**config.mk**
```make
export PLATFORM = asap7
export DESIGN_NAME = j1_uart_io
export DESIGN_NICKNAME = d
export VERILOG_FILES = /design/src/rtl/j1_io_pkg.sv /design/src/rtl/j1_io_fifo.sv /design/src/rtl/j1_uart_io.sv
export SDC_FILE = /design/constraint.sdc
export NUM_CORES = 1
export LEC_CHECK = 0
export BUFFER_PORTS_ARGS = -buffer_cell BUFx2_ASAP7_75t_R
export CORE_MARGIN = 1
export CORE_UTILIZATION = 50
export CORNER = TC
export DETAILED_ROUTE_END_ITERATION = 8
export PLACE_DENSITY = 0.71
export SYNTH_ARGS = -nofsm -noshare
export SYNTH_HDL_FRONTEND = slang
export SYNTH_SLANG_ARGS = --single-unit
```
**constraint.sdc**
```tcl
# times in ps, capacitances in fF
create_clock -name clk -period 720 [get_ports clk]
set_input_delay 144 -clock clk [delete_from_list [all_inputs] [get_ports clk]]
set_output_delay 144 -clock clk [all_outputs]
set_load 0.5 [all_outputs]
```
**src/rtl/j1_io_pkg.sv**
```systemverilog
// Shared constants and types for the J1 UART I/O block.
package j1_io_pkg;

  // I/O register addresses.
  localparam logic [15:0] AddrData = 16'h1000;
  localparam logic [15:0] AddrStat = 16'h2000;

  // STAT register bit positions.
  localparam int unsigned StatTxBusy    = 0;
  localparam int unsigned StatRxValid   = 1;
  localparam int unsigned StatRxOverrun = 2;

  // Receive framing states.
  typedef enum logic [1:0] {
    RxIdle,
    RxStart,
    RxData,
    RxStop
  } rx_state_e;

endpackage

```
**src/rtl/j1_io_fifo.sv**
```systemverilog
// Small circular FIFO for received bytes. A push into a full FIFO is accepted
// only when a pop happens in the same cycle; otherwise it is dropped.
module j1_io_fifo #(
  parameter int unsigned DEPTH = 4,
  parameter int unsigned WIDTH = 8
) (
  input  logic             clk,
  input  logic             resetq,
  input  logic             push,
  input  logic             pop,
  input  logic [WIDTH-1:0] din,
  output logic             full,
  output logic             empty,
  output logic [WIDTH-1:0] head
);

  localparam int unsigned     PtrW    = (DEPTH > 1) ? $clog2(DEPTH) : 1;
  localparam int unsigned     CntW    = $clog2(DEPTH + 1);
  localparam logic [PtrW-1:0] PtrLast = PtrW'(DEPTH - 1);

  logic [WIDTH-1:0] mem_q [DEPTH];
  logic [PtrW-1:0]  wr_ptr_q, wr_ptr_d;
  logic [PtrW-1:0]  rd_ptr_q, rd_ptr_d;
  logic [CntW-1:0]  cnt_q, cnt_d;
  logic             do_push, do_pop;

  assign empty = (cnt_q == '0);
  assign full  = (cnt_q == CntW'(DEPTH));
  assign head  = mem_q[rd_ptr_q];

  // Pointer and occupancy update; pop is resolved first so a full FIFO can take a push.
  always_comb begin
    do_pop   = pop && !empty;
    do_push  = push && (!full || do_pop);
    wr_ptr_d = wr_ptr_q;
    rd_ptr_d = rd_ptr_q;
    cnt_d    = cnt_q;
    if (do_push) wr_ptr_d = (wr_ptr_q == PtrLast) ? '0 : wr_ptr_q + PtrW'(1);
    if (do_pop)  rd_ptr_d = (rd_ptr_q == PtrLast) ? '0 : rd_ptr_q + PtrW'(1);
    if (do_push && !do_pop)      cnt_d = cnt_q + CntW'(1);
    else if (!do_push && do_pop) cnt_d = cnt_q - CntW'(1);
  end

  // Control state.
  always_ff @(posedge clk) begin
    if (!resetq) begin
      wr_ptr_q <= '0;
      rd_ptr_q <= '0;
      cnt_q    <= '0;
    end else begin
      wr_ptr_q <= wr_ptr_d;
      rd_ptr_q <= rd_ptr_d;
      cnt_q    <= cnt_d;
    end
  end

  // Storage needs no reset: an entry is only visible after it is written.
  always_ff @(posedge clk) begin
    if (do_push) mem_q[wr_ptr_q] <= din;
  end

endmodule

```
**src/rtl/j1_uart_io.sv**
```systemverilog
// Memory-mapped UART for the J1 CPU: DATA and STAT registers, 8N1 transmit,
// oversampled receive into a 4-entry FIFO with a sticky overrun flag.
module j1_uart_io
  import j1_io_pkg::*;
#(
  parameter int unsigned CLKS_PER_BIT = 217,
  parameter int unsigned WIDTH        = 16
) (
  input  logic             clk,
  input  logic             resetq,
  input  logic             io_rd,
  input  logic             io_wr,
  input  logic [15:0]      mem_addr,
  input  logic [WIDTH-1:0] dout,
  output logic [WIDTH-1:0] io_din,
  input  logic             uart_rx,
  output logic             uart_tx
);

  localparam int unsigned      BaudW    = $clog2(CLKS_PER_BIT);
  localparam logic [BaudW-1:0] BaudLast = BaudW'(CLKS_PER_BIT - 1);
  localparam logic [BaudW-1:0] BaudHalf = BaudW'(CLKS_PER_BIT / 2);

  // Transmit state.
  logic             tx_busy_q, tx_busy_d;
  logic [9:0]       tx_shift_q, tx_shift_d;
  logic [BaudW-1:0] tx_baud_q, tx_baud_d;
  logic [3:0]       tx_bit_q, tx_bit_d;
  logic             tx_start;

  // Receive state.
  logic             rx_meta_q, rx_sync_q, rx_prev_q;
  rx_state_e        rx_state_q, rx_state_d;
  logic [BaudW-1:0] rx_baud_q, rx_baud_d;
  logic [2:0]       rx_bit_q, rx_bit_d;
  logic [7:0]       rx_shift_q, rx_shift_d;
  logic             rx_push;
  logic             rx_overrun_q, rx_overrun_d;

  logic             data_rd, stat_rd;
  logic             fifo_full, fifo_empty;
  logic [7:0]       fifo_head;
  logic             unused_dout;

  assign unused_dout = ^dout;
  assign data_rd     = io_rd && (mem_addr == AddrData);
  assign stat_rd     = io_rd && (mem_addr == AddrStat);
  assign uart_tx     = tx_busy_q ? tx_shift_q[0] : 1'b1;

  j1_io_fifo #(
    .DEPTH(4),
    .WIDTH(8)
  ) u_rx_fifo (
    .clk   (clk),
    .resetq(resetq),
    .push  (rx_push),
    .pop   (data_rd),
    .din   (rx_shift_q),
    .full  (fifo_full),
    .empty (fifo_empty),
    .head  (fifo_head)
  );

  // Transmitter: shift out {stop, data, start}, one bit per baud period.
  always_comb begin
    tx_start   = io_wr && (mem_addr == AddrData) && !tx_busy_q;
    tx_busy_d  = tx_busy_q;
    tx_shift_d = tx_shift_q;
    tx_baud_d  = tx_baud_q;
    tx_bit_d   = tx_bit_q;
    if (tx_start) begin
      tx_busy_d  = 1'b1;
      tx_shift_d = {1'b1, dout[7:0], 1'b0};
      tx_baud_d  = '0;
      tx_bit_d   = '0;
    end else if (tx_busy_q) begin
      if (tx_baud_q == BaudLast) begin
        tx_baud_d = '0;
        if (tx_bit_q == 4'd9) begin
          tx_busy_d = 1'b0;
        end else begin
          tx_shift_d = {1'b1, tx_shift_q[9:1]};
          tx_bit_d   = tx_bit_q + 4'd1;
        end
      end else begin
        tx_baud_d = tx_baud_q + BaudW'(1);
      end
    end
  end

  // Receiver: the detection cycle counts as the first of the half-bit wait,
  // so every later sample lands mid-bit.
  always_comb begin
    rx_state_d = rx_state_q;
    rx_baud_d  = rx_baud_q;
    rx_bit_d   = rx_bit_q;
    rx_shift_d = rx_shift_q;
    rx_push    = 1'b0;
    unique case (rx_state_q)
      RxIdle: begin
        if (rx_prev_q && !rx_sync_q) begin
          rx_state_d = RxStart;
          rx_baud_d  = BaudW'(1);
        end
      end
      RxStart: begin
        if (rx_baud_q == BaudHalf) begin
          rx_baud_d  = '0;
          rx_bit_d   = '0;
          rx_state_d = rx_sync_q ? RxIdle : RxData;
        end else begin
          rx_baud_d = rx_baud_q + BaudW'(1);
        end
      end
      RxData: begin
        if (rx_baud_q == BaudLast) begin
          rx_baud_d  = '0;
          rx_shift_d = {rx_sync_q, rx_shift_q[7:1]};
          if (rx_bit_q == 3'd7) rx_state_d = RxStop;
          else                  rx_bit_d   = rx_bit_q + 3'd1;
        end else begin
          rx_baud_d = rx_baud_q + BaudW'(1);
        end
      end
      RxStop: begin
        if (rx_baud_q == BaudLast) begin
          rx_baud_d  = '0;
          rx_push    = rx_sync_q;
          rx_state_d = RxIdle;
        end else begin
          rx_baud_d = rx_baud_q + BaudW'(1);
        end
      end
      default: rx_state_d = RxIdle;
    endcase
  end

  // Overrun: a STAT read clears it, a dropped byte in the same cycle sets it again.
  always_comb begin
    rx_overrun_d = rx_overrun_q;
    if (stat_rd) rx_overrun_d = 1'b0;
    if (rx_push && fifo_full && !data_rd) rx_overrun_d = 1'b1;
  end

  // Read mux, purely combinational so the CPU can latch it in the strobe cycle.
  always_comb begin
    io_din = '0;
    if (mem_addr == AddrData) begin
      if (!fifo_empty) io_din[7:0] = fifo_head;
    end else if (mem_addr == AddrStat) begin
      io_din[StatTxBusy]    = tx_busy_q;
      io_din[StatRxValid]   = !fifo_empty;
      io_din[StatRxOverrun] = rx_overrun_q;
    end
  end

  // State registers.
  always_ff @(posedge clk) begin
    if (!resetq) begin
      tx_busy_q    <= 1'b0;
      tx_shift_q   <= '1;
      tx_baud_q    <= '0;
      tx_bit_q     <= '0;
      rx_meta_q    <= 1'b1;
      rx_sync_q    <= 1'b1;
      rx_prev_q    <= 1'b1;
      rx_state_q   <= RxIdle;
      rx_baud_q    <= '0;
      rx_bit_q     <= '0;
      rx_shift_q   <= '0;
      rx_overrun_q <= 1'b0;
    end else begin
      tx_busy_q    <= tx_busy_d;
      tx_shift_q   <= tx_shift_d;
      tx_baud_q    <= tx_baud_d;
      tx_bit_q     <= tx_bit_d;
      rx_meta_q    <= uart_rx;
      rx_sync_q    <= rx_meta_q;
      rx_prev_q    <= rx_sync_q;
      rx_state_q   <= rx_state_d;
      rx_baud_q    <= rx_baud_d;
      rx_bit_q     <= rx_bit_d;
      rx_shift_q   <= rx_shift_d;
      rx_overrun_q <= rx_overrun_d;
    end
  end

endmodule

```
==> impl_results.md, run 1 <==
* Initial drt markers at 111
* Largest stage delay, worst path at 83 ps
* Ports at 54
* Via/cell ratio at 6.94
* WL per Instance at 1.71 um
* Initial DRT Pass Iterations at 4
* Clock sinks at 88
* Syn. warnings at 1
* Clk pin slew, worst setup/hold paths at 28 ps
* Pwr per Cell Area at 3830 mW/mm^2
* Area growth syn-to-layout at 7.55%
* Largest net degree at the start of global routing at 38
* Final Hold Fails at 0
* RSZ-0062 raised after global routing: no
* Vias in the first global route at 4050
* # rows at 41
* Synth top area cells: DFFHQNx1 40%, NAND2x1 10%, OA21x2 9.3%, OA211x2 6.1%, INVx1 4.0%
* Most common cell after layout, fill and taps aside: DFFHQNx1
* Crit path arrival time at 381 ps
* Inst Count DP at 612
* Die Y at 13.4 um
* Clock latency at the later pin of the worst-skew pair at 66 ps
* Worst Path Max Fanout at 11
* Family with the most delay on the worst path: simple AND/OR/NAND/NOR gates
* Worst flop-to-flop path startpoint: rx_state_q[0]
* Status: finished clean
* Synth async-reset ratio at 0%
* Clock Path Buffers at 2
* Max_cap viols at 0
* Routability cong. at 0.543
* FF-to-FF End: u_rx_fifo.mem_q[0][4]
* Final Cycle Share at 73.0%
* Worst Setup EP: io_din[7]
* Cell Chain, Critical Path: BUFx2 -> OR4x1 -> OR4x1 -> NOR2x1 -> AND2x2 -> OA21x2 -> BUFx2
* Total negative slack at 0 ps
* Synth area leader: DFFHQNx1
* Antenna-violating nets left at 0
* Worst path required time at 576 ps
* TritonCTS clock tree: built
* Final setup viols at 0
* Die Area at 179 sq um
* Filler instances at 707
* Setup Crit Path Kind: in2out
* Worst reg-to-reg path cell count at 5
* Buf/Inv on CP at 2
* Min Tclk post-route at 525 ps
* Maximum vdd drop at 1.70 mV
* Finished Layout Cells at 628
* Antenna Cells at 0
* First-pass GRT wire length at 1760 um
* Synth Instances at 519
* CP Depth at 7
* Relative slew slack at 51.9%
* Reg2Reg Setup Slack at 317 ps
* Root Driver: BUFx4
* Synth cell types at 32
* Vias at 4360
* Crit start category: input pin
* Post-CTS setup buffer count at 0
* Average size of a mapped cell at 0.125 sq um
* Drt drc at 0
* DRT Wirelength at 1070 um
* Skew final at 4.66 ps
* Final HPWL DP at 756 um
* Yosys top cell area share at 39.7%
* Initial core utilization at 51.5%
* Slew Limit Fails at 0
* H-tree levels at 3
* Sequential cell area fraction in the yosys report at 39.7%
* CORE AREA at 126 sq um
* Post-Syn Area at 64.7 sq um
* Die width at 13.4 um
* Critical path startpoint: mem_addr[1]
* Flops & latches, synth at 88
* Slowest CP cell: OR4x1
* TritonCTS buffer count at 9
* Resized Gates After CTS at 0
* Hold crit path type: reg2reg
* Global Route Usage Sum at 7.47%
* Leak pwr at 69.7 nW
* CP endpoint kind: output port
* Gr ovfl total at 0
* Proportion of layout cells with a drive suffix above 1 at 33.9%
* # port buffers at 37
* Nets at 578
* Cts hold-fix bufs at 0
* FMAX at 1900 MHz
* Worst Tran Pin Value at 154 ps
* Commonest non-fill, non-tap cells in the layout: 88 x DFFHQNx1, 74 x NAND2x1, 59 x INVx1, 59 x OA21x2, 37 x BUFx2
* Main synth FF type: DFFHQNx1
cell type report:
class	instances	area, sq um	share of cell area, %
Multi-Input combinational cell	336	33.3	47.9
Sequential cell	88	25.7	36.9
Timing Repair Buffer	38	2.78	4.00
Inverter	60	2.64	3.79
Tap cell	82	2.39	3.44
Clock buffer	13	2.11	3.04
Tie cell	8	0.350	0.503
Clock inverter	3	0.292	0.419
cells by family (layout without fill, tap and decap cells):
logic type | after synthesis | in the layout | share of synthesized area, %
flops | 88 | 88 | 39.7
simple gates | 191 | 191 | 26.9
buf+inv | 94 | 114 | 8.73
xor+xnor | 7 | 7 | 1.74
other cells | 1 | 8 | 0.0676
compound gates | 138 | 138 | 22.9
flip-flops by register name (all words and copies together), names as in the netlist, named ones only:
| name | flops |
|---|---|
| u_rx_fifo.mem_q | 32 |
| tx_shift_q | 9 |
| rx_baud_q | 8 |
| rx_shift_q | 8 |
| tx_baud_q | 8 |
| tx_bit_q | 4 |
| rx_bit_q | 3 |
| u_rx_fifo.cnt_q | 3 |
| rx_state_q | 2 |
| u_rx_fifo.rd_ptr_q | 2 |
| u_rx_fifo.wr_ptr_q | 2 |
| rx_meta_q | 1 |
| rx_overrun_q | 1 |
| rx_prev_q | 1 |
| rx_sync_q | 1 |
| tx_busy_q | 1 |
synthesized netlist by cell type, types with 8 or more instances:
master    count
OR3x1        26
AND3x1       24
OR4x1        13
OA21x2       59
OA211x2      34
AND2x2       17
INVx1        59
AOI21x1       8
BUFx2        22
OR2x2        10
AO21x1       24
AND4x1        8
NAND2x1      74
NOR2x1       14
DFFHQNx1     88
OAI21x1       8
metrics by stage:
stage	setup WS, ps	hold slack, ps	area (sq um)	utilization, %	power [mW]
finish	195	45.2	69.5	55.4	0.266
global route	186	48.0	69.5	55.4	0.272
CTS	192	45.9	69.5	55.4	0.268
detailed placement	192	46.5	67.1	53.5	0.160
global placement	193	46.0	67.1	53.5	0.160
floorplan	264	45.7	65.0	-	0.158
worst register-to-register path, stage by stage, from the launching register on:
cell and delay, ps:
DFFHQNx1 104, INVx1 54, AND3x1 41, AND3x1 45, AND4x1 98, OA21x2 49
where the power goes:
group | leakage, nW | internal [mW] | switching, mW | total, mW
sequential | 19.2 | 0.144 | 0.00102 | 0.145
combinational | 47.2 | 0.00377 | 0.00452 | 0.00833
clock | 3.31 | 0.0608 | 0.0523 | 0.113
worst min-delay path by stage:
stage | cells past startpoint | endpoint | slack, ps | startpoint
final | 1 | rx_sync_q | 45 | rx_meta_q
after floorplan | 1 | rx_sync_q | 46 | rx_meta_q
after global placement | 1 | rx_sync_q | 46 | rx_meta_q
after CTS | 1 | rx_sync_q | 46 | rx_meta_q
after global routing | 1 | rx_sync_q | 48 | rx_meta_q
after detailed placement | 1 | rx_sync_q | 46 | rx_meta_q
routing by layer:
metal | vias to the layer above | global-route usage (%) | wire, um
M3 | 168 | 14.3 | 508
M2 | 2385 | 17.8 | 460
M6 | 0 | 0 | 0
M5 | 0 | 2.31 | 28
M7 | - | 0 | 0
M1 | 1780 | - | -
M4 | 27 | 2.30 | 74
No activity file was read; power rests on OpenSTA's default activity.
==> run 2: changes to the inputs <==
- PLACE_DENSITY: 0.71 -> 0.74
- clock period: 720 -> 460 ps (I/O delays scaled with it)
==> run 2 against run 1 <==
  * Clock power is 44% higher
  * Via count fell by 0.46%
  * Flip-flop and latch count did not move
  * Critical path type is now reg2out
  * Critical endpoint is now io_din[0]
==> impl_results.md, run 2 (synthesized netlist as in run 1, its figures left out) <==
* Status: finished clean
* Max reg flops at 32
* WL per Instance at 1.69 um
* Leak pwr at 70.3 nW
* Initial drt markers at 102
* Resized Gates After CTS at 0
* Initial core utilization at 51.5%
* Die width at 13.4 um
* Drt drc at 0
* Nets at 584
* Final core utilization at 55.8%
* TritonCTS clock tree: built
* Largest stage delay, worst path at 87 ps
* # port buffers at 37
* First-pass GRT wire length at 1780 um
* Min Tclk post-route at 430 ps
* Vias in the first global route at 4244
* Total negative slack at 0 ps
* FF-to-FF End: u_rx_fifo.mem_q[1][5]
* Maximum vdd drop at 1.78 mV
* Cell Chain, Critical Path: INVx1 -> OA211x2 -> AOI21x1 -> OR3x1 -> OA21x2 -> NOR2x1 -> BUFx2
* Setup Crit Path Kind: reg2out
* Cts hold-fix bufs at 0
* Clock latency at the later pin of the worst-skew pair at 65 ps
* Die Area at 179 sq um
* Proportion of layout cells with a drive suffix above 1 at 34.6%
* Worst flop-to-flop path startpoint: rx_baud_q[0]
* Worst Tran Pin Value at 147 ps
* Clock Path Buffers at 2
* Commonest non-fill, non-tap cells in the layout: 88 x DFFHQNx1, 74 x NAND2x1, 59 x INVx1, 59 x OA21x2, 38 x BUFx2
* CORE AREA at 126 sq um
* Via/cell ratio at 6.85
* Hold Path Sink: rx_meta_q
* Skew final at 4.68 ps
* Final HPWL DP at 774 um
* Total power at 404 uW
* FMAX at 2330 MHz
* Reg2Reg Setup Slack at 89 ps
* Initial DRT Pass Iterations at 4
* Relative slew slack at 54.2%
* Clock sinks at 88
* Antenna Cells at 0
* # rows at 41
* Pwr per Cell Area at 5770 mW/mm^2
* Gr ovfl total at 0
* Die Y at 13.4 um
* Final Hold Fails at 0
* Root Driver: BUFx4
* Crit start category: flip-flop
* Largest Register: u_rx_fifo.mem_q
* Hold path depth at 2
* Final Cycle Share at 93.4%
* Slowest CP cell: DFFHQNx1
* Post-CTS setup buffer count at 0
* RSZ-0062 raised after global routing: no
* Largest net degree at the start of global routing at 38
* Crit path arrival time at 338 ps
* TritonCTS buffer count at 9
* Antenna-violating nets left at 0
* Ports at 54
* Worst path required time at 368 ps
* CP endpoint kind: output port
* Final setup viols at 0
* H-tree levels at 3
* Most common cell after layout, fill and taps aside: DFFHQNx1
* Worst reg-to-reg path cell count at 6
* Area growth syn-to-layout at 8.30%
* Hold crit path type: in2reg
* Max_cap viols at 0
* Biggest regs: u_rx_fifo.mem_q x32, tx_shift_q x9
* Vias at 4340
* Worst Path Max Fanout at 9
* Global Route Usage Sum at 7.54%
* Routability cong. at 0.518
* Clk pin slew, worst setup/hold paths at 27 ps
* Slew Limit Fails at 0
* DRT Wirelength at 1070 um
* Hold_sp: uart_rx
[run 2: cell count changes in the layout (fill, tap and decap cells not counted), sizes merged]
cell / change
BUF: +6
CKINVDC: +1
INV: -1
[run 2: worst max-delay path: cells and delay by family, from the launching register on]
kind            cells  cell delay, ps
compound gates      3              92
buf+inv             2              63
flops               1              87
simple gates        2              30
[run 2: worst max-delay path by stage]
stage,endpoint,startpoint
2_1_floorplan,flip-flop,mem_addr[1]
3_3_place_gp,flip-flop,mem_addr[1]
3_5_place_dp,u_rx_fifo.rd_ptr_q[1],mem_addr[1]
4_1_cts,io_din[0],flip-flop
5_1_grt,io_din[0],flip-flop
6_report,io_din[0],flip-flop
[run 2: stage by stage]
step | worst slack (ps) | std cells | cell area [sq um] | hold WS (ps)
after CTS | 26.6 | 634 | 70.0 | 42.8
final | 30.2 | 634 | 70.0 | 45.3
after detailed placement | 54.3 | 618 | 67.7 | 46.1
after floorplan | 105 | 526 | 65.0 | 45.7
after global placement | 55.6 | 618 | 67.7 | 45.9
after global routing | 11.6 | 634 | 70.0 | 39.3
[run 2: power breakdown]
group          total, mW  switching, mW  internal (mW)
clock network      0.163         0.0817         0.0815
logic             0.0140        0.00775        0.00621
registers          0.227        0.00119          0.225
total              0.404         0.0907          0.313
[run 2: cell type report]
type,count,area (sq um)
tie cells,8,0.350
well taps,82,2.39
fillers,638,55.5
clock inverters,3,0.525
inverters,60,2.64
clock buffers,13,1.84
repair buffers,44,3.31
multi-input cells,336,33.3
flip-flops and latches,88,25.7
[run 2: layer usage]
metal / global-route usage, % / routed length, um / up-vias
M7: 0 / 0 / -
M2: 16.0 / 427 / 2354
M6: 0 / 0 / 0
M5: 3.45 / 47 / 0
M3: 15.5 / 538 / 153
M4: 1.96 / 56 / 41
M1: - / - / 1792
==> run 3: changes to the inputs <==
- CORE_ASPECT_RATIO: not set -> 0.8
- CTS_BUF_LIST: not set -> BUFx8_ASAP7_75t_R
==> run 3 against run 2 <==
  * Sequential power hardly changed
  * Critical path type unchanged
  * Core utilization down 0.54 points
  * Count of clock-buffer cells in the layout is 4 lower
  * Global-route usage up 0.17 points
  * Hold slack worse by 1.3 ps
  * Combinational power about the same
  * Largest cell class unchanged
==> impl_results.md, run 3 (synthesized netlist as in run 1, its figures left out) <==
* Global Route Usage Sum at 7.72%
* Min Tclk post-route at 389 ps
* FMAX at 2570 MHz
* Clock latency at the later pin of the worst-skew pair at 55 ps
* Drt drc at 0
* # rows at 37
* H-tree levels at 3
* # port buffers at 37
* Hold path depth at 1
* TritonCTS buffer count at 9
* Die width at 14.7 um
* Vias in the first global route at 4074
* CP Depth at 8
* Root Driver: BUFx8
* Setup Crit Path Kind: reg2out
* Resized Gates After CTS at 0
* Hold crit path type: reg2reg
* First-pass GRT wire length at 1820 um
* Post-CTS setup buffer count at 0
* Initial DRT Pass Iterations at 4
* CP endpoint kind: output port
* Reg2Reg Setup Slack at 99 ps
* Placed instance area at 67.7 sq um
* Worst Tran Pin Value at 138 ps
* Initial drt markers at 82
* Maximum vdd drop at 2.39 mV
* Hold_sp: rx_meta_q
* Crit path arrival time at 297 ps
* Ports at 54
* Pwr per Cell Area at 5650 mW/mm^2
* Final Cell Area at 69.7 sq um
* Crit start category: flip-flop
* Most common cell after layout, fill and taps aside: DFFHQNx1
* Max reg flops at 32
* Via/cell ratio at 7.07
* RSZ-0062 raised after global routing: no
* Max_cap viols at 0
* Cell Chain, Critical Path: BUFx3 -> NAND2x1 -> OA211x2 -> AOI21x1 -> OR3x1 -> OA21x2 -> NOR2x1 -> BUFx2
* Commonest non-fill, non-tap cells in the layout: 88 x DFFHQNx1, 74 x NAND2x1, 60 x INVx1, 59 x OA21x2, 37 x BUFx2
* DRT Wirelength at 1090 um
* Clk pin slew, worst setup/hold paths at 17 ps
* Gr ovfl total at 0
* Buf/Inv on CP at 2
* Slowest CP cell: DFFHQNx1
* Vias at 4444
* Initial core utilization at 51.2%
* Family with the most delay on the worst path: compound AO/OA/AOI/OAI gates
* Clock Path Buffers at 2
* Final core utilization at 55.2%
* CORE AREA at 126 sq um
* Die Area at 179 sq um
* Area growth syn-to-layout at 7.85%
* TritonCTS clock tree: built
* Worst path required time at 368 ps
* Worst Setup EP: io_din[0]
* Worst reg-to-reg path cell count at 6
* Nets at 587
* WL per Instance at 1.74 um
* Largest net degree at the start of global routing at 38
* Final HPWL DP at 777 um
* Worst flop-to-flop path startpoint: rx_baud_q[5]
* Die Y at 12.2 um
* Relative slew slack at 56.9%
* Proportion of layout cells with a drive suffix above 1 at 34.8%
* Final setup viols at 0
* Routability cong. at 0.555
* Slew Limit Fails at 0
* Antenna Cells at 0
* Final Hold Fails at 0
* Hold_ws at 44.0 ps
* Biggest regs: u_rx_fifo.mem_q x32, tx_shift_q x9
* Largest Register: u_rx_fifo.mem_q
* Total negative slack at 0 ps
* Cts hold-fix bufs at 0
* Final Cycle Share at 84.5%
* Worst Path Max Fanout at 20
* FF-to-FF End: u_rx_fifo.mem_q[1][2]
* Clock sinks at 88
* Filler instances at 670
* Skew final at 3.40 ps
* Antenna-violating nets left at 0
* Leak pwr at 70.7 nW
* Status: finished clean
* Largest stage delay, worst path at 56 ps
[run 3: worst register-to-register path, stage delays in order (launching register included)]
cell and delay, ps:
DFFHQNx1 66, INVx1 23, OR4x1 49, OR3x1 54, OR4x1 96, BUFx3 44, OA21x2 24
[run 3: power by group]
part           switching, mW  internal [mW]  leakage, nW
clock                 0.0803         0.0717         2.61
sequential           0.00127          0.227         19.2
combinational        0.00747        0.00621         48.9
[run 3: worst min-delay path by stage]
stage / end / slack, ps
6_report: rx_sync_q / 44
5_1_grt: rx_sync_q / 46
4_1_cts: rx_sync_q / 45
3_5_place_dp: rx_sync_q / 47
3_3_place_gp: rx_sync_q / 47
2_1_floorplan: rx_sync_q / 46
[run 3: stage by stage]
| step | power (mW) | std cells | setup WS (ps) |
|---|---|---|---|
| 2_1_floorplan | 0.247 | 526 | 105 |
| 3_3_place_gp | 0.250 | 613 | 50.4 |
| 3_5_place_dp | 0.250 | 613 | 48.2 |
| 4_1_cts | 0.396 | 629 | 69.5 |
| 5_1_grt | 0.404 | 629 | 59.4 |
| 6_report | 0.394 | 629 | 71.3 |
[run 3: final cells by class]
| type | instances | area (sq um) | area share, % |
|---|---|---|---|
| clock buffer | 9 | 1.57 | 2.26 |
| clock inverter | 7 | 0.467 | 0.669 |
| inverter | 60 | 2.64 | 3.78 |
| multi-input combinational | 336 | 33.3 | 47.8 |
| sequential | 88 | 25.7 | 36.8 |
| tap | 74 | 2.16 | 3.09 |
| tie | 8 | 0.350 | 0.502 |
| timing repair buffer | 47 | 3.57 | 5.12 |
[run 3: layer usage]
layer | vias to the layer above | global-route usage, % | wire (um)
M7 | - | 0 | 0
M6 | 0 | 0 | 0
M5 | 0 | 1.57 | 21
M4 | 33 | 3.42 | 104
M3 | 208 | 14.3 | 499
M2 | 2405 | 18.7 | 467
M1 | 1798 | - | -
